--- config.mk ---
export PLATFORM = ihp-sg13g2
export DESIGN_NAME = pc_sequencer
export DESIGN_NICKNAME = d
export VERILOG_FILES = /design/src/rtl/pc_sequencer.sv
export SDC_FILE = /design/constraint.sdc
export NUM_CORES = 1
export LEC_CHECK = 0
export BUFFER_PORTS_ARGS = -buffer_cell sg13g2_buf_2
export CAP_MARGIN = 15
export CORE_MARGIN = 24
export CORE_UTILIZATION = 44
export CTS_CLUSTER_DIAMETER = 150
export DETAILED_ROUTE_END_ITERATION = 8
export GPL_ROUTABILITY_DRIVEN = 0
export HOLD_SLACK_MARGIN = 0.12
export PLACE_DENSITY = 0.66
export SLEW_MARGIN = 15
export SYNTH_ARGS = -nofsm -noshare
export SYNTH_HDL_FRONTEND = slang
export SYNTH_SLANG_ARGS = --single-unit
--- constraint.sdc ---
create_clock -name clk -period 3.2 [get_ports clk]
set_input_delay 0.32 -clock clk [delete_from_list [all_inputs] [get_ports clk]]
set_output_delay 0.32 -clock clk [all_outputs]
set_load 0.1 [all_outputs]
--- src/rtl/pc_sequencer.sv ---
// Program counter with run/halt/single-step control, conditional jumps on
// ALU flags and a hardware call/return stack.
module pc_sequencer #(
  parameter int ADDR_W      = 8,
  parameter int STACK_DEPTH = 8,
  parameter int FLAG_W      = 8
) (
  input  logic                           clk,
  input  logic                           rst_n,
  input  logic                           run,
  input  logic                           hlt,
  input  logic                           step,
  input  logic                           code_edit,
  input  logic                           hlt_instr,
  input  logic                           j_en,
  input  logic [2:0]                     j_op,
  input  logic [ADDR_W-1:0]              jmp_addr,
  input  logic [FLAG_W-1:0]              flag,
  output logic [ADDR_W-1:0]              pc,
  output logic [ADDR_W-1:0]              pc_inc,
  output logic                           exec,
  output logic                           running,
  output logic [$clog2(STACK_DEPTH):0]   stack_level,
  output logic                           stack_err
);

  localparam int SP_W  = $clog2(STACK_DEPTH);
  localparam int LVL_W = SP_W + 1;
  localparam logic [LVL_W-1:0] FULL_LVL = LVL_W'(STACK_DEPTH);

  localparam logic [2:0] OP_JMP  = 3'b000;
  localparam logic [2:0] OP_JZ   = 3'b001;
  localparam logic [2:0] OP_JNZ  = 3'b010;
  localparam logic [2:0] OP_JC   = 3'b011;
  localparam logic [2:0] OP_JNC  = 3'b100;
  localparam logic [2:0] OP_CALL = 3'b101;
  localparam logic [2:0] OP_RET  = 3'b110;

  typedef enum logic [1:0] {
    HALT = 2'd0,
    RUN  = 2'd1,
    STEP = 2'd2
  } state_t;

  state_t state;

  logic [ADDR_W-1:0] stack_mem [STACK_DEPTH];
  logic [ADDR_W-1:0] next_pc;
  logic [ADDR_W-1:0] pop_data;
  logic [LVL_W-1:0]  lvl_dec;
  logic [SP_W-1:0]   push_idx;
  logic [SP_W-1:0]   pop_idx;
  logic              is_call;
  logic              is_ret;
  logic              fault;
  logic              commit;
  logic              push;
  logic              unused_flag;

  assign unused_flag = ^flag;

  assign pc_inc   = pc + 1'b1;
  assign exec     = (state == RUN || state == STEP) && !code_edit;
  assign running  = (state == RUN);

  assign lvl_dec  = stack_level - 1'b1;
  assign push_idx = stack_level[SP_W-1:0];
  assign pop_idx  = lvl_dec[SP_W-1:0];
  assign pop_data = stack_mem[pop_idx];

  assign is_call  = j_en && (j_op == OP_CALL);
  assign is_ret   = j_en && (j_op == OP_RET);
  assign fault    = (is_call && stack_level == FULL_LVL) ||
                    (is_ret  && stack_level == '0);

  // An in-flight instruction is dropped by hlt, HLT itself, or a stack fault.
  assign commit   = exec && !hlt && !hlt_instr && !fault;
  assign push     = commit && is_call;

  always_comb begin
    next_pc = pc_inc;
    if (j_en) begin
      unique case (j_op)
        OP_JMP:  next_pc = jmp_addr;
        OP_JZ:   next_pc = flag[0]  ? jmp_addr : pc_inc;
        OP_JNZ:  next_pc = !flag[0] ? jmp_addr : pc_inc;
        OP_JC:   next_pc = flag[1]  ? jmp_addr : pc_inc;
        OP_JNC:  next_pc = !flag[1] ? jmp_addr : pc_inc;
        OP_CALL: next_pc = jmp_addr;
        OP_RET:  next_pc = pop_data;
        default: next_pc = pc_inc;
      endcase
    end
  end

  // Stack contents need no reset; only the level decides what is valid.
  always_ff @(posedge clk) begin
    if (push) begin
      stack_mem[push_idx] <= pc_inc;
    end
  end

  always_ff @(posedge clk or negedge rst_n) begin
    if (!rst_n) begin
      state       <= HALT;
      pc          <= '0;
      stack_level <= '0;
      stack_err   <= 1'b0;
    end else if (code_edit || hlt) begin
      state <= HALT;
    end else begin
      unique case (state)
        HALT: begin
          if (run) begin
            state     <= RUN;
            stack_err <= 1'b0;
          end else if (step) begin
            state <= STEP;
          end
        end
        RUN, STEP: begin
          if (hlt_instr) begin
            state <= HALT;
          end else if (fault) begin
            stack_err <= 1'b1;
            state     <= HALT;
          end else begin
            pc <= next_pc;
            if (is_call) begin
              stack_level <= stack_level + 1'b1;
            end else if (is_ret) begin
              stack_level <= lvl_dec;
            end
            state <= (state == STEP) ? HALT : RUN;
          end
        end
        default: state <= HALT;
      endcase
    end
  end

endmodule

==> key figures, run 1 <==
Critical path
  – Critical Path Sink: pc_inc[6]
  – Reg-to-Reg End: pc[0]
  – Slowest-stage cell, CP: dfrbpq_1
  – WP data required: 2880 ps
  – Crit Path Category: reg2out
  – CP Cell Sequence: and4_1, nand3_1, xor2_1, inv_1, buf_2
  – R2r setup slk: 1360 ps
  – CP max stage delay: 280 ps
  – Reg-to-Reg Start: stack_level[1]
  – Startpoint class of the critical path: register
  – CP max FO: 7
  – Critical path endpoint category: primary output
  – Crit path arrival time: 1560 ps
  – Reg2Reg Depth: 9
  – Setup crit start: pc[1]

Synthesis
  – Post-synth top area share: 49.8%
  – Post-Syn Instances: 458
  – Synthesized area: 7770 sq um
  – Register area share after synthesis: around 50%
  – Synth top area cells: dfrbpq_1, a21oi_1, o21ai_1
  – Syn_area_per_cell: ~17 sq um
  – Yosys reg bits: 79
  – Synth cell count leaders: dfrbpq_1, nor2_1, nand2_1
  – Synth cell types: 35
  – Main synth FF type: dfrbpq_1
  – Largest area contributor in the netlist: dfrbpq_1
  – Syn. warnings: 1
  – Count leader, synth: dfrbpq_1

Placed design
  – Placed cell area: approximately 8400 sq um
  – Hpwl dp: 11.8 mm
  – # port buffers: 43
  – Post-placement cell count: 561

Global route
  – Vias in the first global route: 3,744
  – Pin count of the biggest net entering global routing: 17
  – Initial antenna violation count: 0
  – Gr ovfl total: 0
  – First-pass GRT wire length: 24.2 mm
  – Total GRT Usage: 6.37%

STA
  – Max-slew violations: 0
  – Hold slack: 147 ps
  – Final setup fails: 0
  – Setup Total Neg Slack: 0 ps
  – Tcrit/Tclk final: 58.9%
  – RSZ-0062 raised after global routing: false
  – Max-fanout violation count: 1
  – Min Tclk post-route: 1880 ps
  – Final clock skew: 3.67 ps
  – Slew HR: 81.5%
  – Max Fclk: 531 MHz
  – Worst slew pin tran: 464 ps
  – Final Hold Vio Count: 0

Clocking
  – Post_cts resized: 0
  – Post-CTS Setup Bufs: 0
  – CTS tree: done
  – CTS clk-pin slew, worst paths: 30 ps
  – Root buffer cell: buf_4
  – Cts bufs inserted: 17
  – H-tree depth: 4
  – Hold Buf Count CTS: 1
  – Clk sink count: 79
  – Insertion delay to the later sink of the worst-skew pair: between 300 and 400 ps
  – Clock Path Buffers: 2

Die
  – N_taps: 0
  – Die ar.: approximately 33,000 sq um
  – Core area: 17,000 sq um
  – Core Rows: 34
  – Die W: 181 um
  – Die span in y: roughly 180 um
  – Starting density of the core: a little under half
  – I/O pin count: 50

Drt
  – Vias/cell: around 6.1
  – Iteration-0 DRC Markers: 237
  – Drt wl/cell: 25.9 um
  – Total Wirelength: 15.1 mm
  – # DRC: 0
  – Pre-Repair DR Iteration Count: 4
  – Via count: 3,573
  – DRT antenna net count: 0

Pwr
  – Pwr dens: 295 nW/um^2
  – VDD IR max: 3.42 mV
  – Final Power: ~2.6 mW
  – P_leak: 545 nW

Status
  – Failing checks: max-fanout violations
  – Status: finished, violations left

Cells and area
  – Fill cells: 996
  – Area grow syn2layout: 14.1%
  – Register area: 3870 sq um
  – Finished Layout Cells: 581
  – Fraction of layout cells with a size suffix above 1: 12.4%
  – Multi-input gate area: 3380 sq um
  – Layout Nets: 609
  – Diode count: 0
  – Design area: approximately 8900 sq um

Worst hold path
  – Hold Crit Class: in2reg
  – Worst hold start: code_edit

Flow run
  – Max Cap Viol: 0
-- worst max-delay path: cells and delay by family, from the launching register on --
kind | cells | cell delay [ps]
and+or+nand+nor | 2 | 430
DFF | 1 | 280
buffers and inverters | 2 | 270
xor gates and xnor gates | 1 | 250
-- final cells by class --
class | instances | area share [%]
flip-flops and latches | 79 | 43.6
multi-input cells | 326 | 38.1
repair buffers | 83 | 7.88
tie cells | 64 | 5.24
clock buffers | 17 | 4.42
inverters | 11 | 0.675
clock inverters | 1 | 0.0614
-- routing by layer --
metal / wire [um] / GRT usage [%] / up-vias
Metal1: - / - / 1836
Metal2: 7610 / 14.9 / 1693
Metal3: 7240 / 11.0 / 42
Metal4: 190 / 0 / 2
Metal5: 7 / 0 / -
-- flip-flops by register name, summed over array words and instances, names as in the netlist --
register,flops
state,2
stack_mem,64
stack_level,4
pc,8
stack_err,1
-- power breakdown --
group	internal [mW]	switching (mW)	total, mW
logic	0.132	0.441	0.573
registers	1.38	0.0270	1.41
clock network	0.377	0.258	0.636
total	1.89	0.726	2.62
-- placed cells by master, fill, tap and decap left out, types with 2 or more instances in the layout --
| cell type | n |
|---|---|
| or4_1 | 2 |
| nand3_1 | 6 |
| a21o_1 | 11 |
| dfrbpq_1 | 79 |
| mux4_1 | 5 |
| nor2b_1 | 12 |
| nand2_2 | 4 |
| nand2_1 | 45 |
| and4_1 | 2 |
| nand2b_1 | 14 |
| o21ai_1 | 44 |
| nand4_1 | 2 |
| xnor2_1 | 7 |
| dlygate4sd3_1 | 2 |
| and2_1 | 10 |
| nor3_1 | 5 |
| a21oi_1 | 44 |
| buf_2 | 43 |
| tiehi | 64 |
| or3_1 | 2 |
| xor2_1 | 5 |
| buf_1 | 38 |
| a221oi_1 | 5 |
| inv_1 | 12 |
| a21oi_2 | 3 |
| nor2_2 | 3 |
| nand3b_1 | 5 |
| a22oi_1 | 14 |
| nor2_1 | 47 |
| mux2_1 | 18 |
| buf_8 | 16 |
| nor4_1 | 7 |
| nor4_2 | 2 |
-- per-stage QoR --
step	util [%]	setup WS [ps]
floorplan	-	1140
global placement	49.6	1360
detailed placement	49.6	1350
CTS	52.0	1310
global route	52.1	1210
finish	52.1	1320
-- kinds of logic after synthesis --
kind of cell | after synthesis | share of synthesized area (%)
AOI/OAI and AO/OA | 121 | 15.5
xor gates and xnor gates | 12 | 2.24
buffers and inverters | 52 | 6.63
DFF | 79 | 49.8
muxes | 23 | 6.65
other | 1 | 0.0934
and+or+nand+nor | 170 | 19.1
-- worst min-delay path by stage --
stage,cells after the start,to
2_1_floorplan,2,stack_mem[5][7]
3_3_place_gp,2,stack_mem[7][7]
3_5_place_dp,2,stack_mem[6][7]
4_1_cts,3,state[1]
5_1_grt,2,state[1]
6_report,2,state[1]
(Power assumes the default switching activity.)
==> run 2, diff against run 1 <==
--- a/config.mk
+++ b/config.mk
@@ -13,7 +13,7 @@
 export DETAILED_ROUTE_END_ITERATION = 8
 export GPL_ROUTABILITY_DRIVEN = 0
 export HOLD_SLACK_MARGIN = 0.12
-export PLACE_DENSITY = 0.66
+export PLACE_DENSITY = 0.68
 export SLEW_MARGIN = 15
 export SYNTH_ARGS = -nofsm -noshare
 export SYNTH_HDL_FRONTEND = slang
==> constraint.sdc (replaced) <==
create_clock -name clk -period 1.5 [get_ports clk]
set_input_delay 0.15 -clock clk [delete_from_list [all_inputs] [get_ports clk]]
set_output_delay 0.15 -clock clk [all_outputs]
set_load 0.1 [all_outputs]
==> key figures, run 2 (same netlist as run 1, synthesis figures left out) <==
STA
  – Tcrit/Tclk final: between 90% and 100%
  – Slew HR: 87.3% (+5.8 points)
  – Final Hold Vio Count: 0 (unchanged)
  – Final clock skew: 8.08 ps (+4.41 ps)
  – Max Fclk: 685 MHz
  – Max-fanout violation count: 1 (unchanged)
  – Setup Total Neg Slack: 0 ps (unchanged)
  – Max-slew violations: 0 (unchanged)
  – Worst slew pin tran: 319 ps (-145 ps)
  – Final setup fails: 0 (unchanged)
  – Hold slack: 143 ps (-3.65 ps)
  – Min Tclk post-route: 1460 ps

Cells and area
  – Diode count: 0 (unchanged)
  – Largest regs: stack_mem (64), pc (8), stack_level (4)
  – Commonest non-fill, non-tap cell in the layout: dfrbpq_1
  – Reg with most FFs: stack_mem
  – Max reg flops: 64 (unchanged)
  – Post-layout util: 56.4% (+4.3 points)
  – Area grow syn2layout: 23.6%
  – Layout Nets: 651 (+6.9%)
  – Finished Layout Cells: 637 (+9.6%)
  – Fraction of layout cells with a size suffix above 1: 17.0% (+4.6 points)
  – Commonest non-fill, non-tap cells in the layout: dfrbpq_1, buf_1, tiehi, buf_2, nor2_1

Critical path
  – Reg2Reg Depth: 7 (-2)
  – Critical path endpoint category: register
  – Reg-to-Reg Start: stack_level[1]
  – Crit Path Category: in2reg
  – Startpoint class of the critical path: primary input
  – Setup crit start: j_en
  – Crit path arrival time: 1680 ps (+120 ps)
  – CP max FO: 7 (unchanged)
  – WP data required: 1720 ps (-1160 ps)

Die
  – Die W: 181 um (unchanged)
  – I/O pin count: 50 (unchanged)
  – Core area: 17,000 sq um (unchanged)
  – N_taps: 0 (unchanged)
  – Core Rows: 34 (unchanged)
  – Starting density of the core: 45.6% (unchanged)
  – Die span in y: 181 um (unchanged)
  – Die ar.: 32,700 sq um (unchanged)

Pwr
  – Pwr dens: 607 nW/um^2 (+110%)
  – P_leak: 517 nW (-5.1%)
  – VDD IR max: 8.47 mV (+150%)
  – Final Power: 5.83 mW (+120%)

Global route
  – Initial antenna violation count: 0 (unchanged)
  – Gr ovfl total: 0 (unchanged)
  – Vias in the first global route: 3,790 (+1.2%)
  – Total GRT Usage: 6.58% (+0.21 points)
  – Pin count of the biggest net entering global routing: 17 (unchanged)
  – First-pass GRT wire length: 24.8 mm (+2.6%)

Drt
  – Pre-Repair DR Iteration Count: 4 (unchanged)
  – Vias/cell: 5.79 (-5.9%)
  – # DRC: 0 (unchanged)
  – DRT antenna net count: 0 (unchanged)
  – Via count: 3,688 (+3.2%)
  – Total Wirelength: 15.7 mm (+4.0%)
  – Iteration-0 DRC Markers: 181 (-24%)
  – Drt wl/cell: 24.6 um (-5.1%)

Placed design
  – Post-placement cell count: 581 (+3.6%)
  – Hpwl dp: 11.9 mm (+1.1%)
  – # port buffers: 43 (unchanged)

Worst hold path
  – Hold Crit Class: in2reg
  – Worst hold start: jmp_addr[0]
  – Hold path depth: 4 (+2)

Clocking
  – Insertion delay to the later sink of the worst-skew pair: 340 ps (about the same)
  – Root buffer cell: buf_4
  – Clk sink count: 79 (unchanged)
  – CTS tree: done
  – CTS clk-pin slew, worst paths: 30 ps (about the same)
  – H-tree depth: 4 (unchanged)
  – Cts bufs inserted: 17 (unchanged)
  – Clock Path Buffers: 2 (unchanged)

Status
  – Failing checks: max-fanout violations
  – Status: finished, violations left

Flow run
  – Max Cap Viol: 0 (unchanged)
## run 2: changes by cell type in the layout (fill, tap and decap cells not counted), moves of 4 or more
cell	before	now
buf_1	38	64
buf_2	43	53
dfrbpq_1	79	72
dfrbpq_2	0	7
dlygate4sd3_1	2	14
inv_1	12	6
inv_2	0	4
## run 2: routing by layer
metal   vias to the layer above  wire [um]  track usage, %  share of wire (%)
Metal4                        0        390               0                2.5
Metal1                     1930          -               -                  -
Metal3                       67       7400            11.3                 47
Metal5                        -          0               0                  0
Metal2                     1691       7860            15.5                 50
## run 2: worst paths after layout
kind / to / slack, ps
worst max-delay path: state[0] / 40
worst min-delay path: pc[0] / 140
worst max register to register: state[0] / 70
worst min register to register: stack_mem[6][2] / 280
max in group asynchronous: state[1] / 740
min in group asynchronous: pc[7] / 430
## run 2: worst max-delay path, stage by stage
cell and delay (ps):
dlygate4sd3_1 340, buf_2 120, nand2_1 210, nor2_1 170
and2_1 130, nor2_1 40, a21oi_1 80, nor4_1 50
dlygate4sd3_1 380
## run 2: power by group
part	switching, mW	internal, mW
registers	0.0404	2.95
clock network	0.579	0.910
logic	0.977	0.370
## run 2: repair_timing
| item | 4_1_cts | 5_1_grt |
|---|---|---|
| gates resized for setup | 4 | 13 |
| setup buffers | 3 | 7 |
| endpoints found under the hold margin | 16 | 0 |
| hold buffers | 14 | 0 |
| endpoints found under the setup margin | 3 | 54 |
| pin swaps | 2 | 3 |
## run 2: stage by stage
step | setup WS [ps] | cell area (sq um)
3_3_place_gp | 118 | 8710
5_1_grt | -8.45 | 9610
3_5_place_dp | 77.4 | 8710
2_1_floorplan | -33.5 | 8300
6_report | 39.8 | 9610
4_1_cts | 21.8 | 9480
## run 2: final cells by class
cell class | count | area, sq um
clock inverter | 1 | 5.44
clock buffer | 31 | 494
multi-input combinational | 326 | 3400
inverter | 11 | 85.3
fill | 948 | 7420
timing repair buffer | 125 | 1280
sequential | 79 | 3880
tie | 64 | 464
==> run 3, diff against run 2 <==
--- a/config.mk
+++ b/config.mk
@@ -5,6 +5,7 @@
 export SDC_FILE = /design/constraint.sdc
 export NUM_CORES = 1
 export LEC_CHECK = 0
+export ABC_AREA = 1
 export BUFFER_PORTS_ARGS = -buffer_cell sg13g2_buf_2
 export CAP_MARGIN = 15
 export CORE_MARGIN = 24
==> key figures, run 3 <==
Status
  – Status: finished, violations left
  – Failing checks: max-fanout violations

Clocking
  – Clock Path Buffers: 2 (unchanged)
  – CTS clk-pin slew, worst paths: 30 ps (about the same)
  – Clk sink count: 79 (unchanged)
  – CTS tree: done
  – Cts bufs inserted: 17 (unchanged)
  – Root buffer cell: buf_4
  – H-tree depth: 4 (unchanged)
  – Insertion delay to the later sink of the worst-skew pair: 330 ps (about the same)

Synthesis
  – Synth top area cells: dfrbpq_1, nand2_1, nand3_1
  – Synthesized area: 8120 sq um (+4.4%)
  – Post-synth top area share: 47.7% (-2.1 points)
  – Post-Syn Instances: 579 (+26%)
  – Register area share after synthesis: 47.7% (-2.1 points)
  – Syn. warnings: 1 (unchanged)
  – Synth cell types: 27 (-23%)
  – Largest area contributor in the netlist: dfrbpq_1
  – Syn_area_per_cell: 14.0 sq um (-17%)
  – Yosys reg bits: 79 (unchanged)
  – Synth cell count leaders: nand2_1, dfrbpq_1, nand3_1
  – Count leader, synth: nand2_1
  – Main synth FF type: dfrbpq_1

Placed design
  – Placed cell area: 9220 sq um (+5.9%)
  – # port buffers: 43 (unchanged)
  – Pre-CTS setup slack: 2.16 ps (-75.2 ps)
  – Post-placement cell count: 710 (+22%)
  – Hpwl dp: 14.2 mm (+19%)

Die
  – Core area: 17,900 sq um (+5.2%)
  – Core Rows: 35 (+2.9%)
  – N_taps: 0 (unchanged)
  – Die ar.: 33,800 sq um (+3.2%)
  – I/O pin count: 50 (unchanged)
  – Die span in y: 184 um (+1.6%)
  – Die W: 184 um (+1.6%)
  – Starting density of the core: 45.3% (-0.32 points)

Cells and area
  – Finished Layout Cells: 781 (+23%)
  – Design area: 10,200 sq um (+6.3%)
  – Area grow syn2layout: 25.8%
  – Fraction of layout cells with a size suffix above 1: 14.2% (-2.7 points)
  – Diode count: 0 (unchanged)
  – Reg with most FFs: stack_mem
  – Commonest non-fill, non-tap cell in the layout: nand2_1
  – Layout Nets: 795 (+22%)
  – Largest regs: stack_mem (64), pc (8), stack_level (4)
  – Post-layout util: 57.0% (+0.62 points)
  – Commonest non-fill, non-tap cells in the layout: nand2_1, buf_1, nand3_1, dfrbpq_1, tiehi
  – Max reg flops: 64 (unchanged)

STA
  – Worst slew pin tran: 271 ps (-48.4 ps)
  – RSZ-0062 raised after global routing: true
  – Final Hold Vio Count: 0 (unchanged)
  – Setup ws final: 3.47 ps (-36.4 ps)
  – Final clock skew: 4.54 ps (-3.53 ps)
  – Tcrit/Tclk final: 99.8% (+2.4 points)
  – Max-slew violations: 0 (unchanged)
  – Min Tclk post-route: 1500 ps (+36.4 ps)
  – Slew HR: 89.2% (+1.9 points)
  – Max-fanout violation count: 1 (unchanged)
  – Max Fclk: 668 MHz (-2.4%)
  – Final setup fails: 0 (unchanged)

Global route
  – First-pass GRT wire length: 28.0 mm (+13%)
  – Gr ovfl total: 0 (unchanged)
  – Pin count of the biggest net entering global routing: 17 (unchanged)
  – Total GRT Usage: 7.36% (+0.78 points)
  – Initial antenna violation count: 0 (unchanged)
  – Vias in the first global route: 4,325 (+14%)

Drt
  – Iteration-0 DRC Markers: 225 (+24%)
  – Vias/cell: 5.48 (-5.3%)
  – DRT antenna net count: 0 (unchanged)
  – Via count: 4,281 (+16%)
  – Total Wirelength: 18.5 mm (+18%)
  – Drt wl/cell: 23.6 um (-3.8%)
  – # DRC: 0 (unchanged)
  – Pre-Repair DR Iteration Count: 4 (unchanged)

Pwr
  – P_leak: 529 nW (+2.4%)
  – VDD IR max: 11.2 mV (+33%)
  – Final Power: 6.67 mW (+14%)
  – Pwr dens: 653 nW/um^2 (+7.6%)

Critical path
  – CP max FO: 4 (-3)
  – Setup crit start: pc[2]
  – Crit path arrival time: 1350 ps (-330 ps)
  – Crit path max-delay family: simple AND/OR/NAND/NOR gates
  – Startpoint class of the critical path: register
  – Slowest-stage cell, CP: dfrbpq_2
  – Worst path bufs/invs: 2 (-1)
  – Critical path endpoint category: primary output
  – Reg2Reg Depth: 8 (+1)
  – R2r setup slk: 100 ps (+30 ps)
  – CP Cell Sequence: nand3_1, nor3_2, nand3_1, xnor2_1, buf_2, buf_16
  – Critical Path Most Common Cell: nand3_1
  – Reg-to-Reg End: stack_mem[7][7]
  – Crit Path Category: reg2out
  – CP Depth: 6 (-3)
  – CP max stage delay: 200 ps (-180 ps)
  – WP data required: 1350 ps (-370 ps)
  – Critical Path Sink: pc_inc[7]
  – Reg-to-Reg Start: pc[2]

Worst hold path
  – Worst hold start: hlt
  – Hold Crit Class: in2reg

Flow run
  – Max Cap Viol: 0 (unchanged)
==> run 3: changes by cell type after synthesis, sizes merged, moves of 5 or more <==
cell,delta
a21o,-7
a21oi,-10
a221oi,-5
a22oi,-9
and2,-10
inv,+25
mux2,-18
mux4,-5
nand2,+149
nand2b,-11
nand3,+72
nor2,-21
nor4,-9
o21ai,-12
==> run 3: area by class of cell <==
type / instances / area, sq um
clock buffer: 31 / 494
clock inverter: 1 / 5.44
fill: 1021 / 7690
inverter: 36 / 201
multi-input combinational: 424 / 3620
sequential: 79 / 3880
tie: 64 / 464
timing repair buffer: 146 / 1540
==> run 3: repair_timing <==
item / CTS / global route
hold buffers: 12 / 1
gates resized for setup: 6 / 3
hold endpoints to repair: 16 / 1
setup endpoints to repair: 4 / 46
pin swaps: 2 / 11
setup buffers: 3 / 23
==> run 3: per-stage QoR <==
step           setup TNS (ps)  hold slack (ps)
2_1_floorplan           -13.1              246
3_3_place_gp                0              274
3_5_place_dp                0              278
4_1_cts                 -15.9              123
5_1_grt                  -279              130
6_report                    0              147
==> run 3: logic make-up (layout without fill, tap and decap cells) <==
| group | after synthesis | count (layout) | synth area share (%) |
|---|---|---|---|
| AOI/OAI and AO/OA | 78 | 78 | 9.07 |
| xor gates and xnor gates | 11 | 11 | 1.97 |
| buffers and inverters | 75 | 214 | 7.65 |
| DFF | 79 | 79 | 47.7 |
| other | 1 | 64 | 0.0894 |
| and+or+nand+nor | 335 | 335 | 33.5 |
==> run 3: power by group <==
part	total, mW	internal [mW]	switching, mW
logic	2.09	0.607	1.49
clock network	1.50	0.910	0.587
registers	3.08	3.00	0.0725
==> run 3: worst min path at each step <==
stage | endpoint | slack, ps | cells after the start
floorplan | pc[4] | 250 | 0
global placement | stack_mem[3][3] | 270 | 2
detailed placement | stack_mem[6][3] | 280 | 2
CTS | pc[0] | 120 | 5
global route | pc[7] | 130 | 5
finish | stack_err | 150 | 6
==> run 3: routing by layer <==
layer	up-vias	wire length (um)	GRT usage [%]
Metal5	-	0	0
Metal4	0	908	0.160
Metal3	121	7630	11.4
Metal2	1900	9920	18.8
Metal1	2260	-	-
==> run 3: tightest hold or removal path, cell delays in order <==
cell and delay (ps):
buf_2 50, nor2_1 40, inv_1 40, nor3_1 50, a21oi_1 80, nor2b_1 30
